==> src/rtl/muldiv_pkg.sv <==
`default_nettype none
// ============================================================================
// Module      : muldiv_pkg
// Description : Shared definitions for the iterative multiply/divide unit:
//               operation encodings, FSM state type and default sizes.
// Ports       : none (package)
// Revision    : 1.0 - initial release
// ============================================================================
package muldiv_pkg;

    // Default operand width and iteration counter width (2**CNT_W > WIDTH).
    localparam int c_def_width = 32;
    localparam int c_def_cnt_w = 6;

    // OpE encodings. Bit 1 selects divide, bit 0 selects unsigned.
    localparam logic [1:0] c_op_mult  = 2'b00;
    localparam logic [1:0] c_op_multu = 2'b01;
    localparam logic [1:0] c_op_div   = 2'b10;
    localparam logic [1:0] c_op_divu  = 2'b11;

    typedef enum logic [1:0] {
        ST_IDLE = 2'd0,
        ST_MUL  = 2'd1,
        ST_DIV  = 2'd2,
        ST_FIX  = 2'd3
    } state_t;

endpackage
`default_nettype wire

==> src/rtl/muldiv_if.sv <==
`default_nettype none
// ============================================================================
// Module      : muldiv_if
// Description : Execute-stage request bundle between the pipeline and the
//               multiply/divide unit.
// Signals     : StartE, OpE, SrcAE, SrcBE, MtHiE, MtLoE  (pipeline -> unit)
//               BusyE, DoneM, Hi, Lo                     (unit -> pipeline)
// Modports    : master - pipeline side, slave - muldiv_unit side
// Revision    : 1.0 - initial release
// ============================================================================
interface muldiv_if #(
    parameter int WIDTH = 32
) ();
    logic             StartE;
    logic [1:0]       OpE;
    logic [WIDTH-1:0] SrcAE;
    logic [WIDTH-1:0] SrcBE;
    logic             MtHiE;
    logic             MtLoE;
    logic             BusyE;
    logic             DoneM;
    logic [WIDTH-1:0] Hi;
    logic [WIDTH-1:0] Lo;

    modport master (
        output StartE, OpE, SrcAE, SrcBE, MtHiE, MtLoE,
        input  BusyE, DoneM, Hi, Lo
    );

    modport slave (
        input  StartE, OpE, SrcAE, SrcBE, MtHiE, MtLoE,
        output BusyE, DoneM, Hi, Lo
    );
endinterface
`default_nettype wire

==> src/rtl/muldiv_div_step.sv <==
`default_nettype none
// ============================================================================
// Module      : div_step
// Description : One combinational restoring-division step. Shifts the next
//               dividend bit into the partial remainder, trial-subtracts the
//               divisor and keeps the difference when it does not underflow.
// Ports       : rem_in   - partial remainder (WIDTH)
//               dvd_bit  - next dividend bit, MSB first
//               divisor  - divisor magnitude (WIDTH)
//               rem_out  - next partial remainder (WIDTH)
//               q_bit    - quotient bit produced by this step
// Revision    : 1.0 - initial release
// ============================================================================
module div_step #(
    parameter int WIDTH = 32
) (
    input  logic [WIDTH-1:0] rem_in,
    input  logic             dvd_bit,
    input  logic [WIDTH-1:0] divisor,
    output logic [WIDTH-1:0] rem_out,
    output logic             q_bit
);
    logic [WIDTH:0] w_shifted;
    logic [WIDTH:0] w_diff;
    logic           w_unused_diff_msb;

    assign w_shifted = {rem_in, dvd_bit};
    assign w_diff    = w_shifted - {1'b0, divisor};
    assign q_bit     = (w_shifted >= {1'b0, divisor});

    // Once the divisor was subtracted the remainder is below the divisor and
    // fits WIDTH bits; when it was not, the shifted value is below the divisor
    // too (or the divisor is zero and only dividend bits were shifted in).
    assign rem_out   = q_bit ? w_diff[WIDTH-1:0] : w_shifted[WIDTH-1:0];

    assign w_unused_diff_msb = w_diff[WIDTH];
endmodule
`default_nettype wire

==> src/rtl/muldiv_unit.sv <==
`default_nettype none
// ============================================================================
// Module      : muldiv_unit
// Description : Iterative MULT/MULTU/DIV/DIVU unit owning HI/LO. Shift-add
//               multiply and restoring divide, one bit per cycle, followed by
//               a sign-fixup cycle. BusyE stalls the pipeline while running.
// Ports       : clk    - clock
//               rst_n  - synchronous active-low reset
//               mdif   - muldiv_if.slave (StartE, OpE, SrcAE, SrcBE, MtHiE,
//                        MtLoE in; BusyE, DoneM, Hi, Lo out)
// Config      : MULDIV_SIGNED_EN - when defined MULT/DIV are signed; when
//               undefined they behave as MULTU/DIVU and OpE[0] is ignored.
// Revision    : 1.0 - initial release
// ============================================================================
module muldiv_unit
    import muldiv_pkg::*;
#(
    parameter int WIDTH = c_def_width,
    parameter int CNT_W = c_def_cnt_w
) (
    input  logic     clk,
    input  logic     rst_n,
    muldiv_if.slave  mdif
);
    // Counter value at the last iteration; the increment on that edge brings
    // the count to WIDTH while the FSM moves to FIX.
    localparam logic [CNT_W-1:0] c_last = CNT_W'(WIDTH - 1);

    state_t             r_state;
    logic [CNT_W-1:0]   r_cnt;
    logic [2*WIDTH-1:0] r_acc;     // {remainder/product-hi, quotient/product-lo}
    logic [WIDTH-1:0]   r_opb;     // multiplicand or divisor magnitude
    logic               r_is_div;
    logic [WIDTH-1:0]   r_hi;
    logic [WIDTH-1:0]   r_lo;
    logic               r_done;

    logic [WIDTH-1:0]   w_mag_a;
    logic [WIDTH-1:0]   w_mag_b;

    // ------------------------------------------------------------------
    // Operand magnitudes and result-sign flags
    // ------------------------------------------------------------------
`ifdef MULDIV_SIGNED_EN
    logic r_neg_q;   // product / quotient is negative
    logic r_neg_r;   // remainder takes the dividend's (negative) sign
    logic w_sign_a;
    logic w_sign_b;

    assign w_sign_a = ~mdif.OpE[0] & mdif.SrcAE[WIDTH-1];
    assign w_sign_b = ~mdif.OpE[0] & mdif.SrcBE[WIDTH-1];
    // The most negative value negates to itself, which is its correct
    // unsigned magnitude.
    assign w_mag_a  = w_sign_a ? -mdif.SrcAE : mdif.SrcAE;
    assign w_mag_b  = w_sign_b ? -mdif.SrcBE : mdif.SrcBE;
`else
    logic w_unused_op0;

    assign w_mag_a      = mdif.SrcAE;
    assign w_mag_b      = mdif.SrcBE;
    assign w_unused_op0 = mdif.OpE[0];
`endif

    // ------------------------------------------------------------------
    // Multiply step: add multiplicand into the upper half when the current
    // multiplier bit (acc LSB) is set, then shift the whole accumulator right.
    // ------------------------------------------------------------------
    logic [WIDTH:0]     w_mul_sum;
    logic [2*WIDTH-1:0] w_mul_next;

    assign w_mul_sum  = {1'b0, r_acc[2*WIDTH-1:WIDTH]}
                      + {1'b0, (r_acc[0] ? r_opb : {WIDTH{1'b0}})};
    assign w_mul_next = {w_mul_sum, r_acc[WIDTH-1:1]};

    // ------------------------------------------------------------------
    // Divide step: the dividend sits in the lower half and is consumed MSB
    // first while quotient bits enter from the right.
    // ------------------------------------------------------------------
    logic [WIDTH-1:0]   w_rem_next;
    logic               w_q_bit;
    logic [2*WIDTH-1:0] w_div_next;

    div_step #(
        .WIDTH   (WIDTH)
    ) u_div_step (
        .rem_in  (r_acc[2*WIDTH-1:WIDTH]),
        .dvd_bit (r_acc[WIDTH-1]),
        .divisor (r_opb),
        .rem_out (w_rem_next),
        .q_bit   (w_q_bit)
    );

    assign w_div_next = {w_rem_next, r_acc[WIDTH-2:0], w_q_bit};

    // ------------------------------------------------------------------
    // Fixup: apply result signs
    // ------------------------------------------------------------------
    logic [2*WIDTH-1:0] w_prod_fix;
    logic [WIDTH-1:0]   w_quo_fix;
    logic [WIDTH-1:0]   w_rem_fix;

`ifdef MULDIV_SIGNED_EN
    assign w_prod_fix = r_neg_q ? -r_acc : r_acc;
    assign w_quo_fix  = r_neg_q ? -r_acc[WIDTH-1:0] : r_acc[WIDTH-1:0];
    assign w_rem_fix  = r_neg_r ? -r_acc[2*WIDTH-1:WIDTH] : r_acc[2*WIDTH-1:WIDTH];
`else
    assign w_prod_fix = r_acc;
    assign w_quo_fix  = r_acc[WIDTH-1:0];
    assign w_rem_fix  = r_acc[2*WIDTH-1:WIDTH];
`endif

    // ------------------------------------------------------------------
    // Control FSM and architectural registers
    // ------------------------------------------------------------------
    always_ff @(posedge clk) begin
        if (!rst_n) begin
            r_state  <= ST_IDLE;
            r_cnt    <= '0;
            r_acc    <= '0;
            r_opb    <= '0;
            r_is_div <= 1'b0;
            r_hi     <= '0;
            r_lo     <= '0;
            r_done   <= 1'b0;
`ifdef MULDIV_SIGNED_EN
            r_neg_q  <= 1'b0;
            r_neg_r  <= 1'b0;
`endif
        end else begin
            r_done <= 1'b0;
            case (r_state)
                ST_IDLE: begin
                    if (mdif.StartE) begin
                        r_state  <= mdif.OpE[1] ? ST_DIV : ST_MUL;
                        r_is_div <= mdif.OpE[1];
                        r_cnt    <= '0;
                        r_acc    <= {{WIDTH{1'b0}}, w_mag_a};
                        r_opb    <= w_mag_b;
`ifdef MULDIV_SIGNED_EN
                        r_neg_q  <= w_sign_a ^ w_sign_b;
                        r_neg_r  <= w_sign_a;
`endif
                    end else begin
                        // MT writes only land when no operation is issued.
                        if (mdif.MtHiE) r_hi <= mdif.SrcAE;
                        if (mdif.MtLoE) r_lo <= mdif.SrcAE;
                    end
                end
                ST_MUL: begin
                    r_acc <= w_mul_next;
                    r_cnt <= r_cnt + 1'b1;
                    if (r_cnt == c_last) r_state <= ST_FIX;
                end
                ST_DIV: begin
                    r_acc <= w_div_next;
                    r_cnt <= r_cnt + 1'b1;
                    if (r_cnt == c_last) r_state <= ST_FIX;
                end
                ST_FIX: begin
                    r_state <= ST_IDLE;
                    r_done  <= 1'b1;
                    if (r_is_div) begin
                        r_lo <= w_quo_fix;
                        r_hi <= w_rem_fix;
                    end else begin
                        r_lo <= w_prod_fix[WIDTH-1:0];
                        r_hi <= w_prod_fix[2*WIDTH-1:WIDTH];
                    end
                end
                default: r_state <= ST_IDLE;
            endcase
        end
    end

    assign mdif.BusyE = (r_state != ST_IDLE);
    assign mdif.DoneM = r_done;
    assign mdif.Hi    = r_hi;
    assign mdif.Lo    = r_lo;

endmodule
`default_nettype wire

==> src/flat_wrapper.sv <==
// flat-port wrapper written by rule: the top's interface ports become plain ports
module muldiv_unit_flat import muldiv_pkg::*;
#(
    parameter int WIDTH = c_def_width,
    parameter int CNT_W = c_def_cnt_w
)
  (clk, rst_n, mdif_StartE, mdif_OpE, mdif_SrcAE, mdif_SrcBE, mdif_MtHiE, mdif_MtLoE, mdif_BusyE, mdif_DoneM, mdif_Hi, mdif_Lo);
  muldiv_if #(.WIDTH(WIDTH)) mdif_i ();
  input  logic clk;
  input  logic rst_n;
  input wire logic [$bits(mdif_i.StartE)-1:0] mdif_StartE;
  input wire logic [$bits(mdif_i.OpE)-1:0] mdif_OpE;
  input wire logic [$bits(mdif_i.SrcAE)-1:0] mdif_SrcAE;
  input wire logic [$bits(mdif_i.SrcBE)-1:0] mdif_SrcBE;
  input wire logic [$bits(mdif_i.MtHiE)-1:0] mdif_MtHiE;
  input wire logic [$bits(mdif_i.MtLoE)-1:0] mdif_MtLoE;
  output wire logic [$bits(mdif_i.BusyE)-1:0] mdif_BusyE;
  output wire logic [$bits(mdif_i.DoneM)-1:0] mdif_DoneM;
  output wire logic [$bits(mdif_i.Hi)-1:0] mdif_Hi;
  output wire logic [$bits(mdif_i.Lo)-1:0] mdif_Lo;
  assign mdif_i.StartE = mdif_StartE;
  assign mdif_i.OpE = mdif_OpE;
  assign mdif_i.SrcAE = mdif_SrcAE;
  assign mdif_i.SrcBE = mdif_SrcBE;
  assign mdif_i.MtHiE = mdif_MtHiE;
  assign mdif_i.MtLoE = mdif_MtLoE;
  assign mdif_BusyE = mdif_i.BusyE;
  assign mdif_DoneM = mdif_i.DoneM;
  assign mdif_Hi = mdif_i.Hi;
  assign mdif_Lo = mdif_i.Lo;
  muldiv_unit #(.WIDTH(WIDTH), .CNT_W(CNT_W)) u_core (.clk(clk), .rst_n(rst_n), .mdif(mdif_i));
endmodule
==> config.mk <==
export PLATFORM = asap7
export DESIGN_NAME = muldiv_unit_flat
export DESIGN_NICKNAME = d
export VERILOG_FILES = /design/src/rtl/muldiv_pkg.sv /design/src/rtl/muldiv_if.sv /design/src/rtl/muldiv_div_step.sv /design/src/rtl/muldiv_unit.sv /design/src/flat_wrapper.sv
export SDC_FILE = /design/constraint.sdc
export NUM_CORES = 1
export LEC_CHECK = 0
export BUFFER_PORTS_ARGS = -buffer_cell BUFx2_ASAP7_75t_R
export CORE_UTILIZATION = 45
export CORNER = TC
export CTS_CLUSTER_DIAMETER = 30
export DETAILED_ROUTE_END_ITERATION = 10
export SYNTH_ARGS = -nofsm -noshare
export SYNTH_HDL_FRONTEND = slang
export SYNTH_SLANG_ARGS = --single-unit
==> constraint.sdc <==
# times in ps, capacitances in fF
create_clock -name clk -period 1311 [get_ports clk]
set_input_delay 0 -clock clk [delete_from_list [all_inputs] [get_ports clk]]
set_output_delay 0 -clock clk [all_outputs]
set_load 2 [all_outputs]
==> impl_metrics.toml, run 1 <==
[run_status]
status = "finished clean"

[placed_design]
hpwl_um = 3820
port_buffers = 135
gp_congestion = 0.594
dp_slack_ps = 667

[route]
wl_per_cell_um = 2.45
dr.pass1.iters = 7
initialDrtViolationCount = 284
wl_um = 5480
avgViaCountPerCell = 7.92
antenna_left = 0
drc = 0
vias = 17700

[floorplanning]
die_area_um2 = 571
std_cell_rows = 80
coreArea_um2 = 471
start_util_pct = 45.8
die_w_um = 23.9
die_h_um = 23.9
ioPinCount = 137

[synthesis]
synth_flop_cell = "DFFHQNx1"
synth-xor-area-share_pct = 8.65
async_reset_ff_share_pct = 0
synth_cell_types = 43
synth_comb_area_leader = "compound AO/OA/AOI/OAI gates"
synthesis.nets = 1955
avgSynthCellArea_um2 = 0.115
synthSimpleGateAreaFrac_pct = 24.7
ys_seq_elements = 169
synth_fa_ha_area_share_pct = 2.08
syn-cell-area_um2 = 216
synth_seq_area_share_pct = 22.9
yosys_warnings = 1
netlist_instances = 1882
synth-compound-area-share_pct = 32.2

[critical_path]
startpoint = "u_core.r_acc[0]$_SDFFE_PN0P_"
r2r_cells = 10
worstPathRequired_ps = 1383
critical_path_class = "flip-flop to flip-flop"
r2r_setup_slack_ps = 652
worstSetupStartpointType = "flip-flop"
critical_path.endpoint_type = "flip-flop"
cp.arrival_ps = 731
cp_cell_sequence = "INVx1 > OA211x2 > AO22x1 > OA211x2 > AO31x2 > OR3x1 > XOR2x2 > AND2x2 > OR5x1 > OA211x2"
worstPathMaxFanout = 38
rr_startpoint = "u_core.r_acc[0]$_SDFFE_PN0P_"
crit_end = "u_core.r_acc[53]$_SDFFE_PN0P_"
r2r_end = "u_core.r_acc[53]$_SDFFE_PN0P_"
crit_slowest_cell = "INVx1"
cp_common_cell = "OA211x2"
critPathMaxStageDelay_ps = 142

[clock_network]
cts_setup_buffers = 0
tritoncts = "done"
clk_path_buf_depth = 2
insertion_delay_ps = 88
cts_sinks = 169
cts_buffers = 17
htree_num_levels = 4
cts_root_buf = "BUFx8"
cts.clk_slew.worst_paths_ps = 14

[final_layout]
syn_to_final_growth_pct = 11.8
drive_gt1_share_pct = 46.7
final_util_pct = 51.2
num-fill-cells = 2616
insertedDiodeCount = 0
nets = 2139

[pwr]
power_density_nw_per_um2 = 2810
irDropWorstVdd_mv = 1.91
power_mw = 0.677
leakage_nw = 219

[timing]
finalHoldWorstSlack_ps = 2.34
worstMarginPinSlew_ps = 235
slew_headroom_pct = 26.6
finalSetupViolations = 0
hold_viol_final = 0
fin_setup_tns_ps = 0
max_freq_mhz = 1520
grt_setup_unrepaired = "false"
min_period_ps = 659
clock_skew_ps = 12.1
layout_setup_ws_ps = 652
finalCritPeriodShare_pct = 50.3
finalMaxSlewViolations = 0

[global_route]
first_global_vias = 15800
grt.total_usage_pct = 11.5
grt_pass1_wl_um = 8330
grt_max_degree = 101
grt-ovfl-total = 0

[min_path]
hold_class = "input pin to flip-flop"

[job]
maxCapViolCount = 0
[cell usage in the layout (no fill, tap or decap), types with 11 or more instances in the layout]
cell type  synthesis  layout
BUFx16f            0      16
AND4x1            28      28
NOR2x1            50      50
BUFx2            134     312
BUFx3             15      11
INVx1            185     185
OA211x2          143     143
MAJx2             31      31
DFFHQNx1         169     167
AO32x1            31      31
AND3x1            75      75
OAI21x1           44      44
XNOR2x2           91      91
OA21x2            75      75
NAND2x1          144     144
AO21x1           225     225
OR3x1             42      42
AOI21x1           17      17
XOR2x2            22      22
OR2x2             30      30
AO22x1            42      42
AND2x2           198     198
[registers in the layout, indices dropped and copies added (netlist names)]
signal             count
u_core.mdif.Lo        32
u_core.r_cnt           6
u_core.mdif.DoneM      1
u_core.r_opb          32
u_core.r_acc          64
u_core.mdif.Hi        32
u_core.r_state         2
[how the worst min path moves through the flow]
| stage | startpoint | to | slack [ps] | cells past startpoint |
|---|---|---|---|---|
| floorplan | mdif_SrcBE[0] | u_core.r_opb[0]$_SDFFE_PN0P_ | 19 | 1 |
| global placement | mdif_SrcBE[14] | u_core.r_opb[14]$_SDFFE_PN0P_ | 36 | 2 |
| detailed placement | mdif_SrcBE[21] | u_core.r_opb[21]$_SDFFE_PN0P_ | 36 | 2 |
| CTS | mdif_SrcAE[28] | u_core.mdif.Hi[28]$_SDFFE_PN0P_ | 0.2 | 5 |
| global route | mdif_SrcAE[15] | u_core.mdif.Hi[15]$_SDFFE_PN0P_ | 0.04 | 5 |
| finish | rst_n | u_core.r_acc[33]$_SDFFE_PN0P_ | 2 | 2 |
[timing repair]
item | CTS | global route
endpoints found under the hold margin | 100 | 2
hold buffers | 176 | 2
resized for setup | 0 | 0
[layout make-up]
class	instances	area, um^2	area share (%)
multi-input cells	1369	146	60.5
flip-flops and latches	169	49.3	20.4
repair buffers	324	23.9	9.89
clock buffers	24	8.14	3.37
inverters	185	8.09	3.36
well taps	160	4.67	1.93
clock inverters	7	1.24	0.514
[synth_stat cells, types with 6 or more instances]
cell type | count | area [um^2]
AOI21x1 | 17 | 1.98
OA31x2 | 6 | 1.31
OAI22x1 | 6 | 0.875
AO32x1 | 31 | 3.62
AO31x2 | 7 | 1.63
BUFx2 | 134 | 9.77
AO21x1 | 225 | 19.7
AND3x1 | 75 | 6.56
XNOR2x2 | 91 | 14.6
OA211x2 | 143 | 16.7
AO22x1 | 42 | 5.51
DFFHQNx1 | 169 | 49.3
INVx1 | 185 | 8.09
AND2x2 | 198 | 17.3
OAI21x1 | 44 | 5.13
MAJx2 | 31 | 4.07
OR2x2 | 30 | 2.62
OR3x1 | 42 | 3.67
AOI211x1 | 8 | 1.40
NOR2x1 | 50 | 4.37
AND4x1 | 28 | 2.86
NAND2x1 | 144 | 12.6
OR4x1 | 6 | 0.612
NAND3x1 | 6 | 0.962
BUFx3 | 15 | 1.31
OA21x2 | 75 | 7.65
XOR2x2 | 22 | 3.53
AO221x1 | 10 | 1.46
[cell families after synthesis]
group | after synthesis
flops | 169
fa+ha+maj | 33
xor+xnor | 116
simple gates | 592
buf+inv | 344
compound gates | 628
[metal layers]
| layer | GRT usage (%) | vias up | wire length (um) |
|---|---|---|---|
| M7 | 0.0992 | - | 5 |
| M6 | 0 | 2 | 0 |
| M5 | 2.25 | 2 | 95 |
| M4 | 2.50 | 100 | 515 |
| M3 | 22.5 | 991 | 2570 |
| M2 | 28.8 | 9754 | 2300 |
| M1 | - | 6870 | - |
[stage by stage]
step,area [um^2],std cells
finish,241,2238
global route,241,2238
CTS,241,2236
detailed placement,219,2029
global placement,219,2029
floorplan,216,1882
[worst max-delay path, delay by kind of cell, from the launching register on]
| family | cells | cell delay, ps |
|---|---|---|
| AND/OR/NAND/NOR | 3 | 98 |
| AO/OA/AOI/OAI | 5 | 221 |
| buffers and inverters | 1 | 142 |
| XOR/XNOR | 1 | 33 |
| flip-flops | 1 | 137 |
[report_power, final]
group / switching, mW / internal, mW / total [mW]
Sequential: 0.0263 / 0.174 / 0.200
Combinational: 0.128 / 0.135 / 0.263
Clock: 0.0750 / 0.139 / 0.214
Total: 0.229 / 0.448 / 0.677
Note: power is estimated with default switching activity, not from simulation.
==> inputs of run 2 (changes only) <==
Clock period 1311 ps to 610 ps, I/O delays scaled along.
==> run 2 against run 1 <==
  * Global-route usage grew 0.22 points
  * Critical path type unchanged
  * Core utilization up 0.37 points
  * Combinational power increased by 120%
  * Clock power rose by 93%
  * Cell area up 0.72%
  * Final cell count increased by 1.4%
  * Sequential share of layout area is 0.15 points lower
  * Total power grew 110%
  * Non-clock buffer count increased by 31
  * Maximum frequency is 23% higher
  * Largest cell class unchanged
  * Sequential power is 110% higher
  * Wire length rose by 2.1%
==> impl_metrics.toml, run 2 (synthesis results as in run 1) <==
[timing]
grt_setup_unrepaired = "false"
worstMarginPinSlew_ps = 211
finalCritPeriodShare_pct = 88.2
layout_setup_ws_ps = 71.9
finalSetupViolations = 0
finalMaxSlewViolations = 0
clock_skew_ps = 14.2
hold_viol_final = 0
min_period_ps = 538
slew_headroom_pct = 34.2
finalHoldWorstSlack_ps = 2.99
fin_setup_tns_ps = 0
max_freq_mhz = 1860

[placed_design]
dp_slack_ps = 98.2
gp_congestion = 0.598
dp_cells = 2059
placed_cell_area_um2 = 222
hpwl_um = 3970
port_buffers = 135

[pwr]
power_density_nw_per_um2 = 5830
irDropWorstVdd_mv = 4.48
leakage_nw = 221

[floorplanning]
die_h_um = 23.9
std_cell_rows = 80
start_util_pct = 45.8
ioPinCount = 137
die_area_um2 = 571
coreArea_um2 = 471
die_w_um = 23.9

[final_layout]
mostFrequentLayoutCell = "BUFx2"
final_cell_mix = "315 x BUFx2, 225 x AO21x1, 198 x AND2x2"
stdcell_area_um2 = 243
top_register = "u_core.r_acc"
final_cells = 2270
largest_reg_flops = 64
insertedDiodeCount = 0
syn_to_final_growth_pct = 12.6
drive_gt1_share_pct = 47.5
nets = 2170

[critical_path]
critical_path.endpoint_type = "flip-flop"
critical_path_class = "flip-flop to flip-flop"
worstPathMaxFanout = 38
rr_startpoint = "u_core.r_acc[0]$_SDFFE_PN0P_"
worstPathRequired_ps = 681
worstSetupStartpointType = "flip-flop"
r2r_cells = 11
cp.arrival_ps = 609
startpoint = "u_core.r_acc[0]$_SDFFE_PN0P_"

[route]
avgViaCountPerCell = 7.97
wl_um = 5600
antenna_left = 0
initialDrtViolationCount = 351
wl_per_cell_um = 2.46
dr.pass1.iters = 4
wl_m2_um = 2290
wl_m4_um = 565
wl_m3_um = 2630
vias = 18100
drc = 0

[run_status]
status = "finished clean"

[clock_network]
cts_root_buf = "BUFx8"
clk_path_buf_depth = 2
cts_setup_buffers = 0
cts_hold_buf = 177
cts.clk_slew.worst_paths_ps = 14
cts-resized-gates = 0
tritoncts = "done"
cts_sinks = 169
htree_num_levels = 4
insertion_delay_ps = 89
cts_buffers = 17

[global_route]
first_global_vias = 15900
grt_max_degree = 68
grt_pass1_wl_um = 8470
grt-ovfl-total = 0
grt.total_usage_pct = 11.8

[job]
maxCapViolCount = 0

[min_path]
worstHoldStart = "mdif_SrcAE[4]"
hold_class = "input pin to flip-flop"
holdPathStages = 5
==> run 2: cell count changes in the layout (fill, tap and decap cells not counted) <==
cell    previous run  this run
BUFx10             1         0
BUFx2            312       315
BUFx24             6         3
BUFx3             11        39
BUFx4f             0         3
BUFx6f             1         3
INVx3              1         0
INVx5              0         3
INVx8              2         0
==> run 2: worst paths after layout <==
kind,endpoint,slack [ps]
worst max register to register,u_core.r_acc[53]$_SDFFE_PN0P_,72
worst min register to register,u_core.r_cnt[5]$_SDFFE_PN0P_,80
worst max-delay path,u_core.r_acc[53]$_SDFFE_PN0P_,72
worst min-delay path,u_core.mdif.Hi[4]$_SDFFE_PN0P_,3
==> run 2: cell type report <==
class	count	area, um^2
Fill cell	2589	228
Multi-Input combinational cell	1369	146
Sequential cell	169	49.3
Timing Repair Buffer	355	26.7
Inverter	185	8.09
Clock buffer	25	7.12
Tap cell	160	4.67
Clock inverter	7	1.18
==> run 2: power breakdown <==
part / leakage, nW / switching (mW) / total (mW) / internal [mW]
Clock: 12.1 / 0.159 / 0.413 / 0.254
Sequential: 38.1 / 0.0389 / 0.413 / 0.374
Combinational: 171 / 0.294 / 0.591 / 0.297
Total: 221 / 0.491 / 1.42 / 0.926
==> run 2: per-stage QoR <==
step	utilization (%)	power, mW
2_1_floorplan	-	0.918
3_3_place_gp	47.0	0.985
3_5_place_dp	47.0	0.987
4_1_cts	51.5	1.42
5_1_grt	51.5	1.46
6_report	51.5	1.42
==> run 2: metal layers <==
| metal | vias to the layer above | part of all wire [%] | track usage (%) |
|---|---|---|---|
| M1 | 6932 | - | - |
| M2 | 9972 | 41 | 29.0 |
| M6 | 0 | 0 | 0 |
| M5 | 0 | 1.9 | 2.15 |
| M4 | 111 | 10 | 3.16 |
| M3 | 1086 | 47 | 22.9 |
| M7 | - | 0 | 0 |
==> run 2: worst max-delay path, cell delays in order, from the launching register on <==
cell and delay (ps):
DFFHQNx2 69, BUFx3 44, OR3x1 60, AND4x1 34, AO22x1 36, OA211x2 38, AO31x2 21, OR3x1 37
XOR2x2 31, AND2x2 19, OR5x1 40, OA211x2 37
==> inputs of run 3 (changes only) <==
Settings changed: REMOVE_ABC_BUFFERS from default to 1.
==> run 3 against run 2 <==
  * Count of clock-buffer cells in the layout did not move
  * Clock power is 1% lower
  * Highest routed layer unchanged
  * Largest power group unchanged
  * Combinational power fell by 0.8%
==> impl_metrics.toml, run 3 (synthesis results as in run 1) <==
[run_status]
status = "finished clean"

[floorplanning]
coreArea_um2 = 471
start_util_pct = 45.8
die_area_um2 = 571
die_h_um = 23.9
std_cell_rows = 80
die_w_um = 23.9
ioPinCount = 137

[critical_path]
cp_common_cell = "OA211x2"
crit_slowest_cell = "DFFHQNx1"
critical_path_class = "flip-flop to flip-flop"
critical_path.endpoint_type = "flip-flop"
critPathMaxStageDelay_ps = 68
cp.arrival_ps = 597
worstPathRequired_ps = 683
cp_cell_sequence = "OR3x1 > INVx1 > FAx1 > AOI21x1 > OA211x2 > OA211x2 > OA211x2 > OA211x2 > OR3x1 > AO21x1 > XOR2x2 > AO21x1 > OA31x2"
worstPathMaxFanout = 5
worstSetupStartpointType = "flip-flop"

[clock_network]
cts_sinks = 169
cts_buffers = 17
cts.clk_slew.worst_paths_ps = 14
cts-resized-gates = 0
cts_hold_buf = 171
clk_path_buf_depth = 2
cts_setup_buffers = 0
tritoncts = "done"
htree_num_levels = 4
insertion_delay_ps = 92
cts_root_buf = "BUFx8"

[pwr]
leakage_nw = 220
power_mw = 1.41
power_density_nw_per_um2 = 5850
irDropWorstVdd_mv = 6.03

[final_layout]
nets = 2161
stdcell_area_um2 = 242
top_register = "u_core.r_acc"
drive_gt1_share_pct = 47.3
largest_reg_flops = 64
mostFrequentLayoutCell = "BUFx2"
insertedDiodeCount = 0
final_util_pct = 51.4
syn_to_final_growth_pct = 12.2
final_cell_mix = "315 x BUFx2, 225 x AO21x1, 198 x AND2x2"

[job]
maxCapViolCount = 0

[timing]
hold_viol_final = 0
worstMarginPinSlew_ps = 214
clock_skew_ps = 17.7
finalSetupViolations = 0
finalCritPeriodShare_pct = 85.9
max_freq_mhz = 1910
slew_headroom_pct = 33.1
finalMaxSlewViolations = 0
finalHoldWorstSlack_ps = 2.56
min_period_ps = 524
grt_setup_unrepaired = "false"

[min_path]
hold_class = "input pin to flip-flop"

[route]
wl_um = 5650
drc = 0
antenna_left = 0
vias = 18000
avgViaCountPerCell = 7.94
wl_per_cell_um = 2.50
dr.pass1.iters = 4
initialDrtViolationCount = 468

[placed_design]
gp_congestion = 0.607
hpwl_um = 3970
placed_cell_area_um2 = 221
port_buffers = 135

[global_route]
grt-ovfl-total = 0
grt_max_degree = 115
grt.total_usage_pct = 11.9
grt_pass1_wl_um = 8540
first_global_vias = 15900
==> run 3: cell count changes in the layout (fill, tap and decap cells not counted), sizes merged <==
cell     previous run  this run
BUF               380       371
CKINVDC             2         1
INV               190       191
==> run 3: power by group <==
part	internal, mW	switching [mW]	total, mW	leakage, nW
Combinational	0.297	0.290	0.586	170
Sequential	0.374	0.0454	0.419	38.1
Clock	0.254	0.155	0.409	12.1
Total	0.924	0.490	1.41	220
==> run 3: path summary, 6_finish.rpt <==
kind	slack, ps	cells after the start	end	from
worst max-delay path	86	13	u_core.r_acc[61]$_SDFFE_PN0P_	u_core.r_opb[0]$_SDFFE_PN0P_
worst min-delay path	3	4	u_core.mdif.Lo[4]$_SDFFE_PN0P_	mdif_MtLoE
worst max register to register	86	13	u_core.r_acc[61]$_SDFFE_PN0P_	u_core.r_opb[0]$_SDFFE_PN0P_
worst min register to register	79	2	u_core.r_acc[31]$_SDFFE_PN0P_	u_core.r_acc[30]$_SDFFE_PN0P_
==> run 3: worst max-delay path: cells and delay by family (launching register included) <==
kind / cells / cell delay [ps]
AOI/OAI and AO/OA: 8 / 252
and+or+nand+nor: 2 / 75
DFF: 1 / 68
adders and majority gates: 1 / 53
xor gates and xnor gates: 1 / 35
buffers and inverters: 1 / 19
==> run 3: through the flow <==
| step | TNS (ps) | worst slack [ps] | instances |
|---|---|---|---|
| after floorplan | -18231 | -232 | 1723 |
| after global placement | 0 | 92.5 | 2049 |
| after detailed placement | 0 | 90.3 | 2049 |
| after CTS | 0 | 85.2 | 2252 |
| after global routing | 0 | 69.9 | 2261 |
| final | 0 | 85.7 | 2261 |
==> run 3: final cells by class <==
class                   count  area, um^2
repair buffers            346        26.0
inverters                 185        8.09
clock inverters             7       0.962
fillers                  2520         229
flip-flops and latches    169        49.3
clock buffers              25        7.10
well taps                 160        4.67
multi-input cells        1369         146
==> run 3: layer usage <==
layer	GRT usage, %	share of wire, %	wire length [um]
M7	0	0	0
M6	0	0	0
M5	2.17	1.8	104
M4	2.60	9.0	508
M2	29.3	41	2330
M3	23.6	48	2700
